===== src/rtl/reflet_bus_arbiter.sv =====
// ============================================================================
// Module      : reflet_bus_arbiter
// Description : Two-master round-robin arbiter for the reflet system bus.
//               Bounded hold time, optional lock, and one dead cycle between
//               owners.
// Revision    : 1.0 - initial release
// ============================================================================
`default_nettype none

module reflet_bus_arbiter #(
    parameter int wordsize = 8,
    parameter int max_hold = 16
) (
    input  logic                clk,
    input  logic                reset,
    input  logic                req0,
    input  logic                lock0,
    input  logic [wordsize-1:0] addr0,
    input  logic [wordsize-1:0] wdata0,
    input  logic                we0,
    output logic                grant0,
    output logic                rvalid0,
    input  logic                req1,
    input  logic                lock1,
    input  logic [wordsize-1:0] addr1,
    input  logic [wordsize-1:0] wdata1,
    input  logic                we1,
    output logic                grant1,
    output logic                rvalid1,
    output logic [wordsize-1:0] bus_addr,
    output logic [wordsize-1:0] bus_wdata,
    output logic                bus_we,
    output logic                bus_enable
);

    typedef enum logic [1:0] {
        IDLE = 2'd0,
        OWN0 = 2'd1,
        OWN1 = 2'd2,
        TURN = 2'd3
    } state_t;

    localparam logic [7:0] HOLD_LIMIT = 8'(max_hold - 1);
    localparam logic [7:0] HOLD_SAT   = 8'hFF;

    state_t      state;
    state_t      state_next;
    logic        last;
    logic        last_next;
    logic        pend;
    logic        pend_next;
    logic [7:0]  hold_cnt;
    logic [7:0]  hold_next;
    logic        hold_expired;
    state_t      arb_pick;
    logic        pend_req;

    // Fresh arbitration from an idle bus; ties go to whoever did not own last.
    always_comb begin
        arb_pick = IDLE;
        if (req0 && req1) begin
            arb_pick = last ? OWN0 : OWN1;
        end else if (req0) begin
            arb_pick = OWN0;
        end else if (req1) begin
            arb_pick = OWN1;
        end
    end

    assign hold_expired = (hold_cnt >= HOLD_LIMIT);
    assign pend_req     = pend ? req1 : req0;

    always_comb begin
        state_next = state;
        pend_next  = pend;
        case (state)
            IDLE: begin
                state_next = arb_pick;
            end
            OWN0: begin
                if (!req0) begin
                    if (req1) begin
                        state_next = TURN;
                        pend_next  = 1'b1;
                    end else begin
                        state_next = IDLE;
                    end
                end else if (req1 && !lock0 && hold_expired) begin
                    state_next = TURN;
                    pend_next  = 1'b1;
                end
            end
            OWN1: begin
                if (!req1) begin
                    if (req0) begin
                        state_next = TURN;
                        pend_next  = 1'b0;
                    end else begin
                        state_next = IDLE;
                    end
                end else if (req0 && !lock1 && hold_expired) begin
                    state_next = TURN;
                    pend_next  = 1'b0;
                end
            end
            TURN: begin
                if (pend_req) begin
                    state_next = pend ? OWN1 : OWN0;
                end else begin
                    state_next = arb_pick;
                end
            end
            default: begin
                state_next = IDLE;
            end
        endcase
    end

    always_comb begin
        last_next = last;
        if (state_next == OWN0) begin
            last_next = 1'b0;
        end else if (state_next == OWN1) begin
            last_next = 1'b1;
        end
    end

    // The counter restarts on every new ownership and sticks at its ceiling.
    always_comb begin
        hold_next = 8'd0;
        if ((state_next == state) && ((state == OWN0) || (state == OWN1))) begin
            hold_next = (hold_cnt == HOLD_SAT) ? HOLD_SAT : hold_cnt + 8'd1;
        end
    end

    always_ff @(posedge clk or negedge reset) begin
        if (!reset) begin
            state    <= IDLE;
            last     <= 1'b1;
            pend     <= 1'b0;
            hold_cnt <= 8'd0;
        end else begin
            state    <= state_next;
            last     <= last_next;
            pend     <= pend_next;
            hold_cnt <= hold_next;
        end
    end

    assign grant0 = (state == OWN0);
    assign grant1 = (state == OWN1);

    // Non-owning states must drive zeros: the read bus downstream is OR-ed.
    always_comb begin
        bus_addr   = '0;
        bus_wdata  = '0;
        bus_we     = 1'b0;
        bus_enable = 1'b0;
        case (state)
            OWN0: begin
                bus_addr   = addr0;
                bus_wdata  = wdata0;
                bus_we     = we0;
                bus_enable = 1'b1;
            end
            OWN1: begin
                bus_addr   = addr1;
                bus_wdata  = wdata1;
                bus_we     = we1;
                bus_enable = 1'b1;
            end
            default: begin
                bus_addr   = '0;
                bus_wdata  = '0;
                bus_we     = 1'b0;
                bus_enable = 1'b0;
            end
        endcase
    end

    always_ff @(posedge clk or negedge reset) begin
        if (!reset) begin
            rvalid0 <= 1'b0;
            rvalid1 <= 1'b0;
        end else begin
            rvalid0 <= grant0 & ~we0;
            rvalid1 <= grant1 & ~we1;
        end
    end

endmodule

`default_nettype wire


===== config.mk =====
export PLATFORM = ihp-sg13g2
export DESIGN_NAME = reflet_bus_arbiter
export DESIGN_NICKNAME = d
export VERILOG_FILES = /design/src/rtl/reflet_bus_arbiter.sv
export SDC_FILE = /design/constraint.sdc
export NUM_CORES = 1
export LEC_CHECK = 0
export ABC_AREA = 1
export BUFFER_PORTS_ARGS = -buffer_cell sg13g2_buf_4
export CAP_MARGIN = 20
export CORE_MARGIN = 20
export CORE_UTILIZATION = 42
export CTS_CLUSTER_SIZE = 7
export DETAILED_ROUTE_END_ITERATION = 10
export PLACE_DENSITY = 0.78
export SETUP_SLACK_MARGIN = 0.4
export SYNTH_ARGS = -nofsm -noshare
export SYNTH_HDL_FRONTEND = slang
export SYNTH_SLANG_ARGS = --single-unit
export TNS_END_PERCENT = 5

===== constraint.sdc =====
create_clock -name clk -period 1.06 [get_ports clk]
set_clock_uncertainty 0.15 [all_clocks]
set_input_delay 0.212 -clock clk [delete_from_list [all_inputs] [get_ports clk]]
set_output_delay 0.212 -clock clk [all_outputs]
set_load 0.02 [all_outputs]

# Word level (Yosys, flattened, before mapping)
# Cells that the tools add are included.
# totals
elab_cells	66
input_bits	40
regBits	14
output_inout_bits	22
# classes
eq_ne	11
muxes	29
addsub	1
bitwise_logic	4
n_reduce_logical	14
order_cmp	1
# ops
op	n
$pmux W8 S2	2
$mux W2	12
$mux W8	2
$mux W1	10
$ne A3 B2 Y1 const B	3
$add A8 B1 Y8 const B	1
$eq A8 B8 Y1 const B	1
$ge A8 B4 Y1 const B	1
$pmux W2 S4	1
$eq A2 B2 Y1 const B	3
$logic_and A1 B1 Y1	6
$reduce_and A5 Y1	1
$eq A2 B1 Y1 const B	2
$pmux W1 S2	2
$reduce_bool A2 Y1	2
$ne A3 B3 Y1 const B	1
$and A1 B1 Y1	2
$eq A2 B2 Y1	1
$logic_not A1 Y1	2
$logic_not A2 Y1	1
$not A1 Y1	2
$reduce_or A2 Y1	1
$logic_or A1 B1 Y1	1

# Depth between registers and ports, before layout
# Gate-level depths: netlist (run 1).
# logic_depth
ltp_word	9
depth_mapped	11
mapped_depth_nobuf	11

# Least setup slack after synthesis (run 1)
# No wires, ideal clock.
# synth_path
kind	register to output
from	register state[1]
to	output bus_addr[0]
slack_ns	-0.146
path_buffers	2
t_arrival_ns	0.844
path_stages_with_launch	7
t_required_ns	0.698
path_cell_list	dfrbpq_1 inv_1 nor2_2 buf_1 buf_1 nand2_1 o21ai_1
# synth_via
elab_chain_len	2
word_cells_on_any_way	3
cone_classes	eq/ne (2); mux (1)
# synth_rtl
item	line_no	source
from (decl)	46	state_t state;
from (signal assigned)	143	state <= state_next;
$eq A2 B2 Y1	-	
via grant1	28	output logic grant1,
$pmux W8 S2	159	case (state)
to (decl)	30	output logic [wordsize-1:0] bus_addr,
# The timed path passes the listed nets, and every way through them passes these cells.

# Worst setup path in the final report (run 1)
# layout_path
from	register state[1]
to	output bus_wdata[7]
# layout_via
elab_chain_len	2
word_cells_on_any_way	3
cone_classes	eq/ne (2); mux (1)
# layout_rtl
item	line_no	source
$eq A2 B2 Y1 or $eq A2 B1 Y1 (tied branches)	159	
$pmux W8 S2 (*)	159	
to (decl)	31	output logic [wordsize-1:0] bus_wdata,
# Mark *: on every way between the ends. The rest lies on a longest branch, timed or not.

==> results of run 1 <==
## flip-flops by register name (all words and copies together) (netlist names)
register	flops
hold_cnt	8
last	1
pend	1
rvalid0	1
rvalid1	1
state	2
## what timing repair did
| action | 4_1_cts | 5_1_grt |
|---|---|---|
| pin swaps | 8 | 1 |
| setup endpoints to repair | 36 | 36 |
| endpoints found under the hold margin | 0 | 2 |
| setup buffers | 7 | 0 |
| gates resized for setup | 29 | 8 |
## through the flow
step / util, % / setup WS [ns] / TNS [ns]
detailed placement: 75.28 / -0.2811 / -4.525
floorplan: - / -0.08761 / -1.378
CTS: 80.88 / -0.2143 / -5.125
finish: 81.90 / -0.2363 / -5.847
global route: 81.90 / -0.3161 / -8.378
global placement: 75.28 / -0.1774 / -3.169
## area by class of cell
cell class / instances / area share, %
clock buffers: 4 / 1.074
inverters: 31 / 5.540
flip-flops and latches: 14 / 21.65
repair buffers: 107 / 42.40
multi-input cells: 102 / 29.34
## power by group
part / switching, mW / internal, mW
combinational: 0.910 / 0.991
sequential: 0.0496 / 0.884
clock: 0.0932 / 0.0672
## critical path, delay by kind of cell, from the launching register on
kind	cells	cell delay, ns
AO/OA/AOI/OAI	1	0.06
buffers and inverters	4	0.39
flip-flops	1	0.19
AND/OR/NAND/NOR	2	0.13
## routing by layer
layer,up-vias,global-route usage [%]
Metal2,580,17.29
Metal4,0,0.1801
Metal3,59,13.11
Metal1,688,-
Metal5,-,0
## cells in the final DEF (no fill, tap or decap), drive strengths merged
| master | n |
|---|---|
| buf | 111 |
| nand2 | 33 |
| inv | 31 |
| o21ai | 26 |
| nor2 | 17 |
| nor2b | 14 |
| dfrbpq | 14 |
| a21oi | 4 |
| nand3 | 3 |
| nor3 | 3 |
| a22oi | 1 |
| and3 | 1 |
## how the worst max path moves through the flow
stage,start,to,slack [ns],depth (start not counted)
after floorplan,hold_cnt[1],hold_cnt[0],-0.09,10
after global placement,req1,hold_cnt[5],-0.18,11
after detailed placement,req0,hold_cnt[3],-0.28,9
after CTS,hold_cnt[2],hold_cnt[3],-0.21,10
after global routing,hold_cnt[0],hold_cnt[3],-0.32,10
final,state[1],bus_wdata[7],-0.24,7
## logic make-up after synthesis
| logic type | count (synthesis) | share of synthesized area (%) |
|---|---|---|
| AO/OA/AOI/OAI | 31 | 15.87 |
| buffers and inverters | 35 | 11.19 |
| flip-flops | 14 | 38.45 |
| AND/OR/NAND/NOR | 71 | 34.49 |
==> reports/qor.csv, run 1 <==
stage,metric,value,unit
global_routing,antenna_found_initial,0,
global_routing,grt_max_degree,9,
floorplanning,core.rowCount,16,
sta,layout_setup_ws,-0.2363,ns
sta,fmax,771.5,MHz
cells_and_area,n_fill_cell,161,
drt,metal2_length,2453,um
drt,post_drt_wl_per_cell,21.82,um
sta,holdWs,0.01311,ns
setup_path,path_cells,"inv_2, nor2_2, buf_2, buf_8, nand2_2, o21ai_1, buf_4",
global_routing,grt_util_all_layers,7.514,%
sta,drv_fanout,0,
clocking,cts_root_buf,buf_2,
setup_path,cp_slowest_cell,dfrbpq_1,
setup_path,critPathLaunchType,register,
global_routing,overflow,0,
sta,finalSetupViolCount,32,
clocking,hold_buffers,0,
setup_path,critical_path_class,register to primary output,
sta,period_share,122.3,%
setup_path,slowest_delay,0.19,ns
yosys,synth_top_area_share,38.45,%
floorplanning,die_x,105.2,um
clocking,cts_max_level,1,
yosys,syn_inst,151,
clocking,worstSkewPairLatency,0.17,ns
floorplanning,design.die.area,0.01106,sq mm
setup_path,r2r_end,hold_cnt[3],
yosys,ys.warnings.count,1,
placed_design,dp_hpwl,4804,um
sta,drv_slew,0,
setup_path,reg2reg_slack,-0.23,ns
clocking,clkTransAtPathRegs,0.07,ns
cells_and_area,antenna_cells,0,
setup_path,critPathMaxFanout,8,
placed_design,dpl_cell_area,0.002950,sq mm
yosys,synth_area_leader_cell,dfrbpq_1,
worst_hold_path,hold_depth,2,
cells_and_area,area_delta_synth_final,79.96,%
yosys,synth-main-ff-cell,dfrbpq_1,
cells_and_area,fin_area,0.003210,sq mm
yosys,syn_nets,191,
placed_design,placed_cells,247,
cells_and_area,regArea,694.9,sq um
sta,worst_slew_pin_slew,0.1625,ns
clocking,clock_sinks,14,
floorplanning,fp.dieH,105.2,um
power,power.density,933.0,mW/mm^2
cells_and_area,multiInputGateArea,941.7,sq um
cells_and_area,fin_cells,258,
drt,viasPerCell,5.143,
setup_path,cp_data_arrival_time,0.93,ns
yosys,yosysMostFrequentCell,inv_1,
floorplanning,ios,62,
drt,dr_wl_metal4,243,um
setup_path,timing.rr.start,hold_cnt[0],
sta,rsz0062_at_grt,yes,
yosys,synth-seq-area-share,38.45,%
status,status,finished with violations,
placed_design,gp_congestion,0.6696,
clocking,cts_tree,done,
cells_and_area,drive_above_1_share,44.57,%
setup_path,crit_path_end_kind,primary output,
sta,hold_viol,0,
drt,firstDrtPassIters,4,
clocking,clk_path_buf_depth,2,
drt,highest_layer,Metal4,
floorplanning,tap_cells,0,
worst_hold_path,whs_endpoint,rvalid0,
yosys,synth_area_leaders,"dfrbpq_1 (38%), o21ai_1 (13%), nand2_1 (11%)",
floorplanning,coreArea,0.003919,sq mm
global_routing,first_global_vias,1346,
power,leakagePower,76.65,nW
cells_and_area,final_nets,299,
worst_hold_path,worstHoldPathType,input pin to register,
yosys,syn_area,0.001784,sq mm
drt,drt-total-wl,5630,um
flow_run,max_cap_violations,0,
drt,drc,0,
yosys,synth_seq_cells,14,
worst_hold_path,min-delay-start,we0,
drt,drtIter0Drc,58,
drt,vias,1327,
yosys,synthTopCellsByCount,"inv_1 (30), nand2_1 (27), o21ai_1 (26), dfrbpq_1 (14), nor2_1 (13)",
power,ir_drop,17.47,mV
power,p_total,2.995,mW
sta,period_needed,1.296,ns
sta,slew_headroom,93.52,%
yosys,synth_area_per_cell,11.81,sq um
setup_path,rr_worst_depth,10,
floorplanning,start_util,45.51,%
global_routing,grt_pass1_wl,8942,um
status,violations,setup timing,
drt,route.antenna.remaining_nets,0,
placed_design,io_buffers,61,
drt,wl_metal3,2933,um
setup_path,cp.required,0.70,ns
clocking,cts_made_buffers,3,
yosys,synth.distinct_cells,17,
No activity file was read; power rests on OpenSTA's default activity.
==> run 2: changes to the inputs <==
==> constraint.sdc (replaced) <==
create_clock -name clk -period 1.06 [get_ports clk]
set_clock_uncertainty 0.15 [all_clocks]
set_input_delay 0.053 -clock clk [delete_from_list [all_inputs] [get_ports clk]]
set_output_delay 0.053 -clock clk [all_outputs]
set_load 0.02 [all_outputs]
==> run 2 against run 1 <==
  * The run ends with hold timing, setup timing unresolved
  * Via count decreased by 5.4%
  * Global-route usage decreased by 0.36 points
  * Sequential share of layout area decreased by 0.66 points
  * First-iteration DRC count increased by 26%
  * Sequential power decreased by 0.4%
  * Clock power about the same
  * Non-clock buffer count increased by 5
  * Largest power group unchanged
  * Count of clock-buffer cells in the layout unchanged
  * Fmax increased by 0.40%
  * Highest routed layer unchanged
==> reports/qor.csv, run 2 (synthesis results as in run 1) <==
stage,metric,value,unit,change
sta,fin_setup_tns,-3.130,ns,+2.716 ns
drt,drc,0,,unchanged
power,pwr-share-clk,5.3,%,about the same
setup_path,cp.required,0.95,ns,+0.25 ns
clocking,clkTransAtPathRegs,0.07,ns,about the same
global_routing,first_global_vias,1300,,-3.4%
floorplanning,coreArea,0.003919,sq mm,unchanged
power,p_switching,1.041,mW,-1.1%
drt,firstDrtPassIters,5,,+1
worst_hold_path,worstHoldPathType,input pin to register,,
power,p_int,2.019,mW,+4.0%
setup_path,critPathLaunchType,register,,
sta,worst_slew_pin_slew,0.1809,ns,+0.01842 ns
drt,vias,1255,,-5.4%
drt,wl_metal3,2805,um,-4.4%
power,ir_drop,14.24,mV,-18%
sta,fmax,774.5,MHz,+0.40%
cells_and_area,area_delta_synth_final,84.64,%,
global_routing,grt_max_degree,9,,unchanged
clocking,worstSkewPairLatency,0.17,ns,about the same
clocking,cts_tree,done,,
cells_and_area,drive_above_1_share,38.78,%,-5.8 points
cells_and_area,mostFrequentLayoutCell,buf_4,,
global_routing,overflow,0,,unchanged
status,status,finished with violations,,
cells_and_area,final_cell_mix,"buf_4 (57), buf_1 (43), inv_1 (27)",,
setup_path,path_cells,"nor2b_2, nand2_2, nand3_1, nand2_1, nand2_2, nand2_2, nand3_1, nor3_2, nor2b_2, nor2b_1",,
setup_path,crit_path_end_kind,register,,
floorplanning,fp.dieH,105.2,um,unchanged
clocking,cts_made_buffers,3,,unchanged
clocking,cts_max_level,1,,unchanged
drt,dr_wl_metal4,109,um,-55%
floorplanning,start_util,45.51,%,unchanged
cells_and_area,largest_register_ffs,8,,unchanged
setup_path,slowest_delay,0.20,ns,about the same
cells_and_area,antenna_cells,0,,unchanged
power,p_total,3.060,mW,+2.2%
status,violations,"hold timing, setup timing",,
flow_run,max_cap_violations,0,,unchanged
placed_design,io_buffers,61,,unchanged
sta,drv_slew,0,,unchanged
floorplanning,ios,62,,unchanged
drt,route.antenna.remaining_nets,0,,unchanged
setup_path,critPathMaxFanout,8,,unchanged
cells_and_area,final_nets,304,,+1.7%
power,swShare,34.02,%,-1.1 points
sta,hold_viol,8,,+8
power,leakagePower,76.28,nW,-0.48%
clocking,hold_buffers,1,,+1
drt,metal2_length,2578,um,+5.1%
placed_design,gp_congestion,0.6480,,-3.2%
placed_design,dp_hpwl,4575,um,-4.7%
setup_path,cp_slowest_cell,dfrbpq_1,,
setup_path,critical_path_class,register to register,,
power,power.density,929.2,mW/mm^2,-0.41%
cells_and_area,max_flop_register,hold_cnt,,
placed_design,pre_cts_ws,-0.1828,ns,+0.09834 ns
clocking,clk_path_buf_depth,2,,unchanged
sta,slew_headroom,92.79,%,-0.73 points
sta,finalSetupViolCount,28,,-13%
sta,period_share,121.8,%,-0.48 points
sta,holdWs,-0.1308,ns,-0.1439 ns
setup_path,cp_data_arrival_time,1.19,ns,+0.26 ns
drt,drtIter0Drc,73,,+26%
floorplanning,tap_cells,0,,unchanged
clocking,cts_root_buf,buf_2,,
cells_and_area,largest_registers,"hold_cnt: 8 flops, state: 2 flops",,
floorplanning,die_x,105.2,um,unchanged
power,comb_power_share,64.3,%,+0.8 points
global_routing,antenna_found_initial,0,,unchanged
global_routing,grt_pass1_wl,8488,um,-5.1%
setup_path,cpMostUsedCell,nand2_2,,
sta,period_needed,1.291,ns,-0.005121 ns
floorplanning,design.die.area,0.01106,sq mm,unchanged
setup_path,reg2reg_slack,-0.23,ns,about the same
sta,layout_setup_ws,-0.2311,ns,+0.005121 ns
global_routing,grt_util_all_layers,7.149,%,-0.36 points
sta,rsz0062_at_grt,yes,,
drt,viasPerCell,4.772,,-7.2%
drt,post_drt_wl_per_cell,20.88,um,-4.3%
drt,drt-total-wl,5492,um,-2.5%
power,power_frac_seq,30.4,%,-0.8 points
cells_and_area,final_core_util,84.03,%,+2.1 points
sta,drv_fanout,0,,unchanged
floorplanning,core.rowCount,16,,unchanged
clocking,clock_sinks,14,,unchanged
## run 2: changes by cell type in the layout (fill, tap and decap cells not counted), moves of 3 or more
cell / delta
nand2_2: -3
buf_1: +11
nand2_1: +3
buf_2: -8
## run 2: final timing paths
check                                  from     endpoint  cells after the start
worst max register to register  hold_cnt[2]  hold_cnt[2]                     10
max in group asynchronous             reset  hold_cnt[2]                      2
worst min register to register         pend         pend                      3
worst min-delay path                    we1      rvalid1                      2
min in group asynchronous             reset  hold_cnt[5]                      1
worst max-delay path            hold_cnt[2]  hold_cnt[2]                     10
## run 2: layout make-up
class | count | area (sq um)
Timing Repair Buffer | 112 | 1461
Multi-Input combinational cell | 102 | 930.8
Sequential cell | 14 | 691.3
Fill cell | 148 | 626.0
Inverter | 31 | 176.0
Clock buffer | 4 | 34.47
## run 2: power by group through the flow
stage	sequential, mW	clock [mW]	combinational [mW]
5_1_grt	0.939	0.187	2.10
4_1_cts	0.932	0.169	1.87
3_3_place_gp	0.934	0	1.48
2_1_floorplan	0.936	0	0.713
6_report	0.929	0.162	1.97
3_5_place_dp	0.938	0	1.52
## run 2: timing repair
item	CTS	global route
endpoints found under the hold margin	9	8
gates resized for setup	31	6
pin swaps	5	3
setup buffers	6	1
setup endpoints to repair	36	36
## run 2: per-layer routing
| metal | vias up | share of wire (%) | global-route usage, % |
|---|---|---|---|
| Metal5 | - | 0 | 0 |
| Metal3 | 23 | 51 | 12.32 |
| Metal2 | 530 | 47 | 16.84 |
| Metal4 | 0 | 2.0 | 0 |
| Metal1 | 702 | - | - |
## run 2: critical path: cells and delay by family, from the launching register on
kind / cells / cell delay [ns]
flip-flops: 1 / 0.20
AND/OR/NAND/NOR: 10 / 0.83
## run 2: per-stage QoR
stage          cell area, sq um  std cells
5_1_grt                    3293        263
2_1_floorplan              1787        151
3_3_place_gp               2956        251
6_report                   3293        263
4_1_cts                    3233        262
3_5_place_dp               2956        251
==> run 3: changes to the inputs <==
==> constraint.sdc (replaced) <==
create_clock -name clk -period 1.06 [get_ports clk]
set_clock_uncertainty 0.15 [all_clocks]
set_input_delay 0.106 -clock clk [delete_from_list [all_inputs] [get_ports clk]]
set_output_delay 0.106 -clock clk [all_outputs]
set_load 0.02 [all_outputs]
==> run 3 against run 2 <==
  * The flow still finishes with violations (hold timing, setup timing)
  * Global-route usage down 0.13 points
  * Sequential share of layout area up 0.41 points
  * Die area unchanged
  * First-iteration DRC count down 22%
  * Sequential cell count unchanged
  * Clock power about the same
  * Total power down 3.3%
  * Critical endpoint is now hold_cnt[1]
  * Largest power group unchanged
  * Highest routed layer unchanged
==> reports/qor.csv, run 3 (synthesis results as in run 1) <==
stage,metric,value,unit,change
status,status,finished with violations,,
status,violations,"hold timing, setup timing",,
clocking,worstSkewPairLatency,0.17,ns,about the same
floorplanning,ios,62,,unchanged
sta,slew_headroom,93.12,%,+0.33 points
drt,vias,1282,,+2.2%
sta,hold_viol,8,,unchanged
setup_path,rr_worst_depth,10,,unchanged
floorplanning,design.die.area,0.01106,sq mm,unchanged
cells_and_area,max_flop_register,hold_cnt,,
cells_and_area,n_fill_cell,149,,+0.68%
clocking,clock_sinks,14,,unchanged
setup_path,cpMostUsedCell,nand2_2,,
setup_path,path_depth,10,,unchanged
setup_path,cp_data_arrival_time,1.22,ns,+0.03 ns
placed_design,dp_hpwl,4710,um,+2.9%
cells_and_area,largest_registers,"hold_cnt: 8 flops, state: 2 flops",,
global_routing,grt_pass1_wl,8344,um,-1.7%
power,ir_drop,12.24,mV,-14%
cells_and_area,final_nets,304,,unchanged
sta,rsz0062_at_grt,yes,,
drt,drt-total-wl,5564,um,+1.3%
setup_path,startpoint,hold_cnt[2],,
cells_and_area,final_cell_mix,"buf_4 (58), buf_1 (40), inv_1 (28)",,
sta,layout_setup_ws,-0.2676,ns,-0.03649 ns
drt,wl_metal3,2780,um,-0.89%
cells_and_area,largest_register_ffs,8,,unchanged
sta,worst_slew_pin_slew,0.1726,ns,-0.008288 ns
clocking,cts_made_buffers,3,,unchanged
clocking,cts_root_buf,buf_2,,
floorplanning,start_util,45.51,%,unchanged
placed_design,io_buffers,61,,unchanged
floorplanning,tap_cells,0,,unchanged
sta,drv_slew,0,,unchanged
sta,drv_fanout,0,,unchanged
power,power.density,914.1,mW/mm^2,-1.6%
global_routing,antenna_found_initial,0,,unchanged
setup_path,crit_path_end_kind,register,,
sta,fmax,753.2,MHz,-2.7%
global_routing,overflow,0,,unchanged
drt,route.antenna.remaining_nets,0,,unchanged
setup_path,path_cells,"nor2b_2, nand2_2, nand3_1, nand2_1, nand2_2, nand2_2, nand3_1, nor3_2, nor2b_2, nor2b_1",,
power,leakagePower,78.54,nW,+3.0%
setup_path,r2r_end,hold_cnt[1],,
flow_run,max_cap_violations,0,,unchanged
floorplanning,core.rowCount,16,,unchanged
power,p_total,2.960,mW,-3.3%
sta,finalSetupViolCount,31,,+11%
placed_design,dpl_cell_area,0.002977,sq mm,+0.74%
global_routing,grt_util_all_layers,7.015,%,-0.13 points
setup_path,critPathMaxFanout,8,,unchanged
drt,post_drt_wl_per_cell,21.16,um,+1.3%
clocking,cts_tree,done,,
global_routing,grt_max_degree,9,,unchanged
cells_and_area,drive_above_1_share,39.16,%,+0.38 points
drt,metal2_length,2632,um,+2.1%
setup_path,cp_slowest_cell,dfrbpq_1,,
setup_path,timing.rr.start,hold_cnt[2],,
setup_path,critical_path_class,register to register,,
setup_path,crit_family,simple AND/OR/NAND/NOR gates,,
drt,firstDrtPassIters,4,,-1
sta,holdWs,-0.09289,ns,+0.03791 ns
setup_path,cp.required,0.95,ns,about the same
clocking,clk_path_buf_depth,2,,unchanged
floorplanning,coreArea,0.003919,sq mm,unchanged
drt,viasPerCell,4.875,,+2.2%
placed_design,gp_congestion,0.6543,,+0.97%
drt,drc,0,,unchanged
floorplanning,fp.dieH,105.2,um,unchanged
placed_design,placed_cells,249,,-0.80%
clocking,cts_max_level,1,,unchanged
setup_path,path_buf_inv,0,,unchanged
sta,period_share,125.2,%,+3.4 points
setup_path,slowest_delay,0.20,ns,about the same
drt,drtIter0Drc,57,,-22%
cells_and_area,area_delta_synth_final,81.59,%,
floorplanning,die_x,105.2,um,unchanged
worst_hold_path,worstHoldPathType,input pin to register,,
setup_path,reg2reg_slack,-0.27,ns,-0.04 ns
cells_and_area,fin_area,0.003239,sq mm,-1.7%
setup_path,setup.worst_path.end,hold_cnt[1],,
cells_and_area,fin_cells,263,,unchanged
sta,period_needed,1.328,ns,+0.03649 ns
drt,dr_wl_metal4,151,um,+39%
setup_path,critPathLaunchType,register,,
cells_and_area,antenna_cells,0,,unchanged
global_routing,first_global_vias,1337,,+2.8%
clocking,clkTransAtPathRegs,0.07,ns,about the same
cells_and_area,mostFrequentLayoutCell,buf_4,,
-- run 3: cell count changes in the layout (fill, tap and decap cells not counted), moves of 2 or more --
cell and change:
nand2_2 -3, buf_1 -3, nand2_1 +3, buf_2 +5, inv_2 -2
-- run 3: power by group --
group / internal, mW / switching (mW)
Clock: 0.0673 / 0.0948
Combinational: 0.982 / 0.877
Sequential: 0.882 / 0.0569
Total: 1.93 / 1.03
-- run 3: repair_timing --
action | CTS | global route
hold endpoints to repair | 8 | 8
setup buffers | 7 | 3
pin swaps | 3 | 3
setup endpoints to repair | 36 | 36
resized for setup | 23 | 5
-- run 3: cell type report --
cell class	count	area (sq um)	area share, %
Sequential cell	14	693.1	21.40
Timing Repair Buffer	112	1413	43.64
Inverter	31	177.8	5.490
Clock buffer	4	34.47	1.064
Multi-Input combinational cell	102	919.9	28.40
-- run 3: metal layers --
| metal | up-vias | GRT usage [%] | part of all wire (%) |
|---|---|---|---|
| Metal3 | 38 | 12.52 | 50 |
| Metal2 | 545 | 15.80 | 47 |
| Metal5 | - | 0 | 0 |
| Metal1 | 699 | - | - |
| Metal4 | 0 | 0.1351 | 2.7 |
-- run 3: worst min path at each step --
| stage | start | slack, ns | cells after the start | to |
|---|---|---|---|---|
| floorplan | we0 | 0.01 | 1 | rvalid0 |
| global placement | we0 | 0.09 | 2 | rvalid0 |
| detailed placement | we0 | 0.09 | 2 | rvalid0 |
| CTS | we0 | -0.1 | 2 | rvalid0 |
| global route | we0 | -0.11 | 2 | rvalid0 |
| finish | we0 | -0.09 | 2 | rvalid0 |
-- run 3: through the flow --
| stage | setup WS (ns) | setup TNS [ns] | hold WS (ns) | util, % |
|---|---|---|---|---|
| floorplan | -0.08751 | -1.057 | 0.01185 | - |
| global placement | -0.1411 | -1.729 | 0.09351 | 75.97 |
| detailed placement | -0.2222 | -2.921 | 0.09495 | 75.97 |
| CTS | -0.2180 | -4.920 | -0.09848 | 81.39 |
| global route | -0.4040 | -7.884 | -0.1081 | 82.64 |
| finish | -0.2676 | -5.018 | -0.09289 | 82.64 |
